$ cat config.mk
export PLATFORM = ihp-sg13g2
export DESIGN_NAME = morse_round_controller
export DESIGN_NICKNAME = d
export VERILOG_FILES = /design/src/rtl/morse_round_controller.sv
export SDC_FILE = /design/constraint.sdc
export NUM_CORES = 1
export LEC_CHECK = 0
export BUFFER_PORTS_ARGS = -buffer_cell sg13g2_buf_2
export CELL_PAD_IN_SITES_DETAIL_PLACEMENT = 1
export CELL_PAD_IN_SITES_GLOBAL_PLACEMENT = 2
export CORE_ASPECT_RATIO = 1.25
export CORE_MARGIN = 20
export CORE_UTILIZATION = 36
export DETAILED_ROUTE_END_ITERATION = 6
export GPL_ROUTABILITY_DRIVEN = 0
export GPL_TIMING_DRIVEN = 0
export PLACE_DENSITY = 0.93
export SETUP_SLACK_MARGIN = 0.2
export SYNTH_ARGS = -nofsm -noshare
export SYNTH_HDL_FRONTEND = slang
export SYNTH_SLANG_ARGS = --single-unit
$ cat constraint.sdc
create_clock -name clk -period 1.5 [get_ports clk]
set_input_delay 0.225 -clock clk [delete_from_list [all_inputs] [get_ports clk]]
set_output_delay 0.225 -clock clk [all_outputs]
set_load 0.01 [all_outputs]
$ cat src/rtl/morse_round_controller.sv
// Multi-round game sequencer for the Morse trainer: login-gated session, per-round countdown,
// lives budget and answer judging, with all outputs registered.
module morse_round_controller #(
   parameter int unsigned ROUNDS     = 4,
   parameter int unsigned LIVES      = 3,
   parameter int unsigned TIMER_W    = 16,
   parameter int unsigned LIMIT_EASY = 1000,
   parameter int unsigned LIMIT_NORM = 500,
   parameter int unsigned LIMIT_HARD = 250,
   localparam int unsigned RW = (ROUNDS > 1) ? $clog2(ROUNDS) : 1,
   localparam int unsigned LW = $clog2(LIVES + 1),
   localparam int unsigned SW = $clog2(ROUNDS + 1)
) (
   input  logic               clk,
   input  logic               rst,
   input  logic               logged_in,
   input  logic               pass_enter,
   input  logic [1:0]         mode,
   input  logic               answer_valid,
   input  logic               answer_correct,
   output logic               enable,
   output logic               timer_load,
   output logic [TIMER_W-1:0] time_left,
   output logic [RW-1:0]      round_idx,
   output logic [LW-1:0]      lives_left,
   output logic [SW-1:0]      score,
   output logic               round_timeout,
   output logic               game_over,
   output logic               game_won
);

   typedef enum logic [2:0] {StIdle, StArmed, StLoad, StPlay, StJudge, StOver} state_e;

   localparam logic [1:0]  ModeNorm    = 2'b01;
   localparam logic [1:0]  ModeHard    = 2'b10;
   localparam logic [1:0]  ModeRestart = 2'b11;
   localparam logic [RW-1:0] LastRound = RW'(ROUNDS - 1);

   state_e               state_q, state_d;
   logic [1:0]           diff_q, diff_d;
   logic [TIMER_W-1:0]   time_q, time_d;
   logic [RW-1:0]        round_q, round_d;
   logic [LW-1:0]        lives_q, lives_d;
   logic [SW-1:0]        score_q, score_d;
   logic                 timeout_d;
   logic                 enable_q, timer_load_q, timeout_q, over_q, won_q;
   logic [TIMER_W-1:0]   limit;

   always_comb begin
      case (diff_q)
         ModeNorm: limit = TIMER_W'(LIMIT_NORM);
         ModeHard: limit = TIMER_W'(LIMIT_HARD);
         default:  limit = TIMER_W'(LIMIT_EASY);
      endcase
   end

   always_comb begin
      state_d   = state_q;
      diff_d    = diff_q;
      time_d    = time_q;
      round_d   = round_q;
      lives_d   = lives_q;
      score_d   = score_q;
      timeout_d = 1'b0;
      // Logout and restart abort any game in progress and clear every counter.
      if (state_q != StIdle && (!logged_in || (pass_enter && mode == ModeRestart))) begin
         state_d = StIdle;
         diff_d  = '0;
         time_d  = '0;
         round_d = '0;
         lives_d = '0;
         score_d = '0;
      end else begin
         case (state_q)
            StIdle: begin
               if (logged_in) state_d = StArmed;
            end
            StArmed: begin
               if (pass_enter) begin
                  diff_d  = mode;
                  lives_d = LW'(LIVES);
                  round_d = '0;
                  score_d = '0;
                  state_d = StLoad;
               end
            end
            StLoad: begin
               time_d  = limit;
               state_d = StPlay;
            end
            StPlay: begin
               if (answer_valid) begin
                  if (answer_correct) score_d = score_q + SW'(1);
                  else if (lives_q != '0) lives_d = lives_q - LW'(1);
                  state_d = StJudge;
               end else if (time_q == '0) begin
                  if (lives_q != '0) lives_d = lives_q - LW'(1);
                  timeout_d = 1'b1;
                  state_d   = StJudge;
               end else begin
                  time_d = time_q - TIMER_W'(1);
               end
            end
            StJudge: begin
               if (lives_q == '0 || round_q == LastRound) begin
                  state_d = StOver;
               end else begin
                  round_d = round_q + RW'(1);
                  state_d = StLoad;
               end
            end
            StOver: begin
               if (pass_enter && mode == ModeNorm) state_d = StArmed;
            end
            default: state_d = StIdle;
         endcase
      end
   end

   always_ff @(posedge clk or negedge rst) begin
      if (!rst) begin
         state_q      <= StIdle;
         diff_q       <= '0;
         time_q       <= '0;
         round_q      <= '0;
         lives_q      <= '0;
         score_q      <= '0;
         enable_q     <= 1'b0;
         timer_load_q <= 1'b0;
         timeout_q    <= 1'b0;
         over_q       <= 1'b0;
         won_q        <= 1'b0;
      end else begin
         state_q      <= state_d;
         diff_q       <= diff_d;
         time_q       <= time_d;
         round_q      <= round_d;
         lives_q      <= lives_d;
         score_q      <= score_d;
         enable_q     <= (state_d == StPlay);
         timer_load_q <= (state_d == StLoad);
         timeout_q    <= timeout_d;
         over_q       <= (state_d == StOver);
         won_q        <= (state_d == StOver) && (lives_d != '0);
      end
   end

   assign enable        = enable_q;
   assign timer_load    = timer_load_q;
   assign time_left     = time_q;
   assign round_idx     = round_q;
   assign lives_left    = lives_q;
   assign score         = score_q;
   assign round_timeout = timeout_q;
   assign game_over     = over_q;
   assign game_won      = won_q;

endmodule

Word level (Yosys, flattened, before mapping)
Index checks and enable logic that the tools add are counted.

operators by class
  add/subtract/negate cells = 4
  equality and inequality tests = 19
  multiplexer cells = 36
  reductions and logical operators = 22

operators by type and width
  cell                   count
  $mux 16                3
  $mux 3                 11
  $pmux 16 s2            1
  $mux 2                 12
  $pmux 10 s2            1
  $ne 3x3->1 const B     6
  $pmux 3 s6             1
  $logic_not 16->1       1
  $sub 16x1->16 const B  1
  $eq 3x2->1 const B     4
  $reduce_bool 3->1      4
  $eq 3x3->1 const B     3
  $pmux 2 s2             2
  $reduce_bool 2->1      4
  $eq 2x2->1 const B     3
  $pmux 3 s2             1
  $reduce_and 3->1       2
  $eq 2x1->1 const B     2
  $logic_and 1x1->1      4
  $mux 1                 4
  $reduce_and 4->1       1
  $add 3x1->3 const B    1
  $eq 3x1->1 const B     1
  $logic_not 3->1        1
  other kinds (6)        7

storage, ports and cells
  register bits after elaboration = 33
  bits of input ports = 8
  output and inout bits = 28
  logic and storage cells = 92

Longest topological paths before layout
Gate-level depths: netlist of the first run.

  depth after elaboration = 8
  mapped depth = 8
  mapped depth without buffers = 6

Worst setup path after synthesis of the first run
Ideal clock, no wire load.

  path type = reg-to-reg
  start point = register time_q[0] (netlist: time_left[0])
  end point = register time_q[13] (netlist: time_left[13])
  setup time = 0.128 ns
  data arrival time = 1.208 ns
  setup slack = 0.165 ns
  stages on the path, launching flop included = 9
  buffers on the path = 2
  period minus slack after synthesis = 1.335 ns
  cell sequence = dfrbpq_1 nor4_2 nand3_1 o21ai_1 buf_2 and2_1 buf_4 a21oi_1 o21ai_1

between the ends
  word-level cells in the longest chain between the ends = 5
  elaborated cells between the ends (all ways) = 8
  those cells by class = add/sub: 1; eq/ne: 1; mux: 4; reduce/logical: 2

ends and longest elaborated chain
  what                      line  source
  start: declaration        41    logic [TIMER_W-1:0] time_q, time_d;
  start signal: assignment  136   time_q <= time_d;
  $sub 16x1->16             101   time_d = time_q - TIMER_W'(1);
  $mux 16                   96    end else if (time_q == '0) begin
  $mux 16                   92    if (answer_valid) begin
  $pmux 16 s2               74    case (state_q)
  $mux 16                   66    if (state_q != StIdle && (!logged_in || (pass_enter && mode == ModeRestart))) begin

Several ways; a longest one is shown, not always the timed one. The select of a mux whose other input is x is not followed.
A chain may end at the register's enable or synchronous reset.

Worst setup path after layout of the first run
  start point = register time_q[0] (netlist: time_left[0])
  end point = register time_q[7] (netlist: time_left[7])

Same word-level chain as after synthesis.

==> impl_metrics.ini, run 1 <==
[outcome]
status = finished clean

[logic_synthesis]
avgSynthCellArea_um2 = 15.2
ys.flop_type = dfrbpq_1
yosys.area.top_type_share_pct = 48.0
synthMuxAreaShare_pct = 1.62
synth_xor_area_share_pct = 0
synth.most_common_cell = o21ai_1
syn_nets = 229
synth_comb_area_leader = simple AND/OR/NAND/NOR gates
synth_area_mm2 = 0.00337
synthCells = 221
synth_compound_area_share_pct = 18.0
synth.distinct_cells = 28
synth_top_area_cell = dfrbpq_1
synth_common_cells = o21ai_1 (35), dfrbpq_1 (33), nor2_1 (24)
ys_seq_area_share_pct = 48.0
ys_ff_latch = 33
synth.area.top_cells = dfrbpq_1 (48%), o21ai_1 (9.4%), nor2_1 (5.2%), nand2_1 (3.7%), a21oi_1 (3.2%)
synth-simple-area-share_pct = 28.1
ys_warn_count = 1

[place]
hpwl_mm = 5.91
dp_slack_ps = -206
placed_area_mm2 = 0.00379
port_buffers = 35

[setup_path]
r2r-start = time_left[0]
arrival_ps = 1420
worstPathRequired_ps = 1580
cp_num_buf_inv = 0
worstReg2RegEnd = time_left[7]
cpPeakStageDelay_ps = 230
cpLargestDelayFamily = simple AND/OR/NAND/NOR gates
reg2reg_depth = 6
start_kind = flop
crit_slowest_cell = dfrbpq_2
crit_top_cell = nor3_1
reg2reg_slack_ps = 160
worst-setup-path-type = reg -> reg
end_kind = flop
path_cells = nor3_1 -> nand2b_1 -> nor3_1 -> and2_1 -> o21ai_1 -> a221oi_1
worstPathMaxFanout = 8

[sta]
min_period_over_period_pct = 89.4
grt_setup_unrepaired = true
timing.fmax_mhz = 746
setup_viol = 0
period_needed_ps = 1340
tightest_slew_ps = 248
drv_fanout = 0
hold_viol = 0
relSlewSlack_pct = 90.1
fin_ws_ps = 160
fin_skew_ps = 6.93
tns_ps = 0
slew_violations = 0

[floorplan]
start_util_pct = 38.4
dieArea_mm2 = 0.0187
fp-row-count = 27
dieWidth_um = 127
num_tap_cells = 0
die-height_um = 148
core_mm2 = 0.00877
ios = 36

[global_route]
grt_max_degree = 9
grtUsageTotal_pct = 6.12
grt_pass1_wl_mm = 12.4
antenna_found_initial = 0
overflow = 0
grt_pass1_vias = 1910

[finish]
drive_gt1_share_pct = 29.7
diodes = 0
final_area_mm2 = 0.00424
syn_to_final_growth_pct = 26.0
nets = 303
fillers = 649

[route]
wl_per_cell_um = 26.6
drc = 0
wl_metal2_mm = 4.63
vias_per_cell = 6.09
dr_wl_metal3_mm = 3.18
maxUsedRoutingLayer = Metal4
drt_iter0_drc = 116
first_pass_iters = 4
ant_nets = 0
wl_metal4_um = 179
routed_wl_mm = 7.99
vias = 1826

[clocking]
worstSkewPairLatency_ps = 230
clkTransAtPathRegs_ps = 40
htree_levels = 3
clock_path_buffers = 2
cts_tree = built
root_buffer = buf_4
cts_made_buffers = 9
clock-sinks = 33

[pwr]
power.density_mw_per_mm2 = 845
ir_worst_vdd_v = 0.00891
power.leakage_nw = 272

[worst_hold_path]
holdPathStages = 3
worstHoldStart = answer_valid
min_to = round_timeout
hold_class = in -> reg

[flow_run]
maxCapViolations = 0
what timing repair did:
action | in CTS | in global routing
pin swaps | 11 | 14
setup endpoints to repair | 28 | 26
hold buffers | 0 | 0
resized for setup | 23 | 17
setup buffers | 13 | 3
hold endpoints to repair | 0 | 0
sequential cells by signal (all words and copies together), names as in the netlist:
name / count
time_left: 16
score: 3
state_q: 3
diff_q: 2
lives_left: 2
round_idx: 2
enable: 1
game_over: 1
game_won: 1
round_timeout: 1
timer_load: 1
cells in the final DEF (no fill, tap or decap), drive strengths merged:
master,netlist,layout
buf,9,81
o21ai,35,35
dfrbpq,33,33
nor2,25,25
inv,10,17
nand2,17,17
a21oi,13,13
and2,11,11
nand2b,11,11
nor3,10,10
nand3,8,8
nor2b,8,8
a221oi,6,6
a22oi,5,5
nor4,5,5
nand3b,3,3
mux2,3,3
nand4,2,2
a21o,2,2
or4,2,2
and3,2,2
or2,1,1
how the worst max path moves through the flow:
stage	startpoint	end	slack (ps)	depth (start not counted)
final	time_left[0]	time_left[7]	160	6
after global routing	time_left[5]	time_left[12]	40	10
after CTS	time_left[7]	time_left[7]	150	8
after floorplan	time_left[1]	time_left[13]	210	8
after global placement	time_left[0]	timer_load	-200	6
after detailed placement	state_q[0]	game_won	-210	9
layout make-up:
class                           instances  area, um2  share of cell area, %
Buffer                                  9       99.8                   2.35
Multi-Input combinational cell        169       1680                   39.6
Clock inverter                          7       38.1                  0.898
Inverter                               10       59.9                   1.41
Clock buffer                            9        131                   3.08
Timing Repair Buffer                   63        601                   14.2
Sequential cell                        33       1630                   38.5
routing by layer:
layer	track usage, %	up-vias
Metal5	0	-
Metal1	-	963
Metal3	8.67	23
Metal4	0	0
Metal2	16.8	840
report_power, final:
part	switching, mW	total [mW]	internal [mW]
clock	0.231	0.465	0.234
combinational	0.807	1.49	0.682
sequential	0.135	1.63	1.50
metrics by stage:
stage	power, mW	instances	util [%]	hold slack (ps)
final	3.59	300	48.4	256
after global routing	3.81	300	48.4	234
after CTS	3.52	297	47.4	234
after detailed placement	2.85	268	43.2	293
after global placement	2.80	256	42.2	286
after floorplan	2.43	221	-	300
cells by family (layout without fill, tap and decap cells):
group,after synthesis,count (layout)
simple gates,105,105
compound gates,61,61
buf+inv,19,98
mux,3,3
flops,33,33
worst reg2reg max path: stages, from the launching register on:
cell	delay [ps]
dfrbpq_2	230
nor3_1	210
nand2b_1	210
nor3_1	190
and2_1	150
o21ai_1	70
a221oi_1	140
Power figures use the tool's default switching activity.
==> inputs of run 2 (changes only) <==
- CORE_MARGIN: 20 -> default
==> impl_metrics.ini, run 2 (synthesis results as in run 1) <==
[outcome]
status = finished clean

[route]
drt_iter0_drc = 148
drc = 0
vias = 1872
wl_per_cell_um = 25.2
wl_metal4_um = 144
first_pass_iters = 4
vias_per_cell = 6.00
wl_metal2_mm = 4.82
routed_wl_mm = 7.88
ant_nets = 0
dr_wl_metal3_mm = 2.92
maxUsedRoutingLayer = Metal4

[finish]
drive_gt1_share_pct = 28.5
regArea_mm2 = 0.00163
fillers = 661
final_core_utilization_pct = 47.8
final_cell_mix = buf_2 (42), o21ai_1 (35), buf_1 (33)
diodes = 0
nets = 315
final_common_cell = buf_2
syn_to_final_growth_pct = 29.1
multi_input_area_mm2 = 0.00169
finalNonFillerCells = 312
largest_register_ffs = 16

[sta]
slew_violations = 0
drv_fanout = 0
grt_setup_unrepaired = true
timing.fmax_mhz = 758
fin_worst_hold_slack_ps = 255
period_needed_ps = 1320
tns_ps = 0
relSlewSlack_pct = 90.1
tightest_slew_ps = 249
fin_ws_ps = 181
hold_viol = 0
fin_skew_ps = 6.55
setup_viol = 0
min_period_over_period_pct = 87.9

[floorplan]
ios = 36
die-height_um = 143
dieArea_mm2 = 0.0174
num_tap_cells = 0
fp-row-count = 28
core_mm2 = 0.00909
dieWidth_um = 122
start_util_pct = 37.0

[clocking]
clkTransAtPathRegs_ps = 40
hold_buffers = 0
root_buffer = buf_4
cts_tree = built
clock-sinks = 33
worstSkewPairLatency_ps = 230
htree_levels = 3
clock_path_buffers = 2
cts_made_buffers = 9

[place]
dp_slack_ps = -221
hpwl_mm = 5.71
dp.cells = 268
port_buffers = 35

[global_route]
overflow = 0
grt_pass1_vias = 1882
grtUsageTotal_pct = 6.49
grt_max_degree = 9
grt_pass1_wl_mm = 12.4
antenna_found_initial = 0

[setup_path]
arrival_ps = 1410
worst-setup-path-type = reg -> reg
end_kind = flop
start_kind = flop
worstPathRequired_ps = 1590
worstPathMaxFanout = 8

[pwr]
power.leakage_nw = 286
ir_worst_vdd_v = 0.00670
power.density_mw_per_mm2 = 848

[flow_run]
maxCapViolations = 0

[worst_hold_path]
hold_class = in -> reg
run 2: final timing paths:
| kind | end | startpoint | slack [ps] | cells after the start |
|---|---|---|---|---|
| max | time_left[14] | time_left[5] | 180 | 10 |
| min | round_timeout | answer_valid | 250 | 3 |
| max reg2reg | time_left[14] | time_left[5] | 180 | 10 |
| min reg2reg | time_left[15] | time_left[15] | 310 | 1 |
| max in group asynchronous | enable | rst | 630 | 4 |
| min in group asynchronous | time_left[15] | rst | 320 | 2 |
run 2: worst max-delay path, stage by stage (launching register included):
cell	delay [ps]
dfrbpq_2	190
nor4_2	180
nand3_1	140
buf_2	110
o21ai_1	90
buf_2	110
and2_1	100
buf_8	80
buf_16	70
o21ai_1	70
o21ai_1	40
run 2: final cells by class:
type	instances	area share [%]
buffer	9	2.42
timing repair buffer	75	16.0
inverter	10	1.38
multi-input combinational	169	38.8
clock buffer	9	3.01
sequential	33	37.5
clock inverter	7	0.876
run 2: what timing repair did:
item                       CTS  global route
cloned                       0             0
setup endpoints to repair   28            27
setup buffers               17            11
pin swaps                   18            20
gates resized for setup     26            16
run 2: where the power goes:
group | switching (mW) | internal, mW
combinational | 0.851 | 0.752
clock | 0.223 | 0.233
sequential | 0.134 | 1.49
run 2: metrics by stage:
step | area (um2) | total power, mW
2_1_floorplan | 3380 | 2.43
3_3_place_gp | 3700 | 2.79
3_5_place_dp | 3790 | 2.84
4_1_cts | 4190 | 3.54
5_1_grt | 4350 | 3.93
6_report | 4350 | 3.69
run 2: metal layers:
layer   track usage [%]  vias up
Metal1                -      987
Metal2             18.7      863
Metal3             8.46       22
Metal4                0        0
Metal5                0        -
==> inputs of run 3 (changes only) <==
- CELL_PAD_IN_SITES_GLOBAL_PLACEMENT: 2 -> 1
- CORE_UTILIZATION: 36 -> 44
==> impl_metrics.ini, run 3 (synthesis results as in run 1) <==
[outcome]
status = finished clean

[finish]
final_cell_mix = buf_2 (43), o21ai_1 (35), buf_1 (29)
final_common_cell = buf_2
diodes = 0
nets = 312
syn_to_final_growth_pct = 28.8
final_core_utilization_pct = 59.0
drive_gt1_share_pct = 30.1
largest_register_ffs = 16

[setup_path]
arrival_ps = 1470
path_cells = nor4_2 -> nand3_1 -> buf_1 -> o21ai_1 -> buf_2 -> and2_2 -> buf_8 -> buf_16 -> o21ai_1 -> o21ai_1
crit_slowest_cell = dfrbpq_2
worst-setup-path-type = reg -> reg
end_kind = flop
crit_top_cell = o21ai_1
worstPathMaxFanout = 8
worstPathRequired_ps = 1590
start_kind = flop
cpPeakStageDelay_ps = 200

[worst_hold_path]
hold_class = in -> reg

[route]
vias = 2035
first_pass_iters = 4
routed_wl_mm = 8.98
wl_per_cell_um = 29.1
drc = 0
ant_nets = 0
vias_per_cell = 6.59
drt_iter0_drc = 164

[global_route]
overflow = 0
use_metal3_pct = 10.5
grt_max_degree = 9
grt_use_metal4_pct = 0.687
grt_pass1_wl_mm = 13.3
groute.layer.metal2.usage_pct = 23.2
antenna_found_initial = 0
top_usage_layer = Metal2
grtUsageTotal_pct = 8.24
grt_pass1_vias = 1907

[clocking]
root_buffer = buf_4
htree_levels = 3
hold_buffers = 0
cts_tree = built
cts_made_buffers = 9
clkTransAtPathRegs_ps = 50
clock_path_buffers = 2
clock-sinks = 33
worstSkewPairLatency_ps = 230

[sta]
setup_viol = 0
min_period_over_period_pct = 92.0
fin_skew_ps = 8.08
hold_viol = 0
tightest_slew_ps = 253
timing.fmax_mhz = 725
relSlewSlack_pct = 89.9
drv_fanout = 0
grt_setup_unrepaired = true
slew_violations = 0
period_needed_ps = 1380

[pwr]
design_power_total_mw = 3.77
power.leakage_nw = 177
ir_worst_vdd_v = 0.00695
power.density_mw_per_mm2 = 868

[flow_run]
maxCapViolations = 0

[floorplan]
start_util_pct = 45.8
die-height_um = 133
core_mm2 = 0.00735
dieArea_mm2 = 0.0150
fp-row-count = 25
num_tap_cells = 0
dieWidth_um = 113
ios = 36

[place]
port_buffers = 35
hpwl_mm = 5.72
## run 3: cell count changes in the layout (fill, tap and decap cells not counted), moves of 2 or more
cell / before / now
nor2_2: 6 / 4
dfrbpq_2: 8 / 10
nor2_1: 19 / 21
dfrbpq_1: 25 / 23
buf_1: 33 / 29
## run 3: where the power goes
group	internal [mW]	total, mW	switching, mW
sequential	1.49	1.63	0.133
clock	0.234	0.463	0.230
combinational	0.758	1.68	0.917
total	2.49	3.77	1.28
## run 3: path summary, 6_finish.rpt
kind | slack [ps] | endpoint | cells past startpoint | from
worst max-delay path | 120 | time_left[1] | 10 | time_left[3]
worst min-delay path | 250 | round_timeout | 3 | answer_valid
worst max register to register | 120 | time_left[1] | 10 | time_left[3]
worst min register to register | 300 | round_idx[1] | 2 | round_idx[1]
max in group asynchronous | 550 | time_left[2] | 4 | rst
min in group asynchronous | 360 | time_left[15] | 2 | rst
## run 3: worst max-delay path, delay by kind of cell (launching register included)
family          cells  cell delay [ps]
compound gates      3              210
buf+inv             4              370
flops               1              200
simple gates        3              460
## run 3: repair_timing
action	4_1_cts	5_1_grt
setup endpoints to repair	28	28
gates resized for setup	23	24
setup buffers	15	10
pin swaps	9	20
endpoints found under the hold margin	0	0
## run 3: area by class of cell
class	instances	area, um2
fillers	522	3010
multi-input cells	169	1690
flip-flops and latches	33	1630
repair buffers	72	689
clock buffers	9	131
plain buffers	9	99.8
inverters	10	59.9
clock inverters	7	38.1
## run 3: metrics by stage
step / instance area [um2] / setup TNS (ps) / worst slack [ps] / instances / hold slack (ps)
6_report: 4340 / 0 / 120 / 309 / 252
5_1_grt: 4340 / 0 / 10.5 / 309 / 239
4_1_cts: 4140 / 0 / 196 / 299 / 234
3_5_place_dp: 3790 / -2230 / -152 / 268 / 292
3_3_place_gp: 3700 / -958 / -159 / 256 / 287
2_1_floorplan: 3380 / 0 / 208 / 221 / 300
## run 3: metal layers
layer   up-vias  wire [um]
Metal3       70       3330
Metal2      984       5140
Metal5        -          0
Metal4        0        514
Metal1      981          -
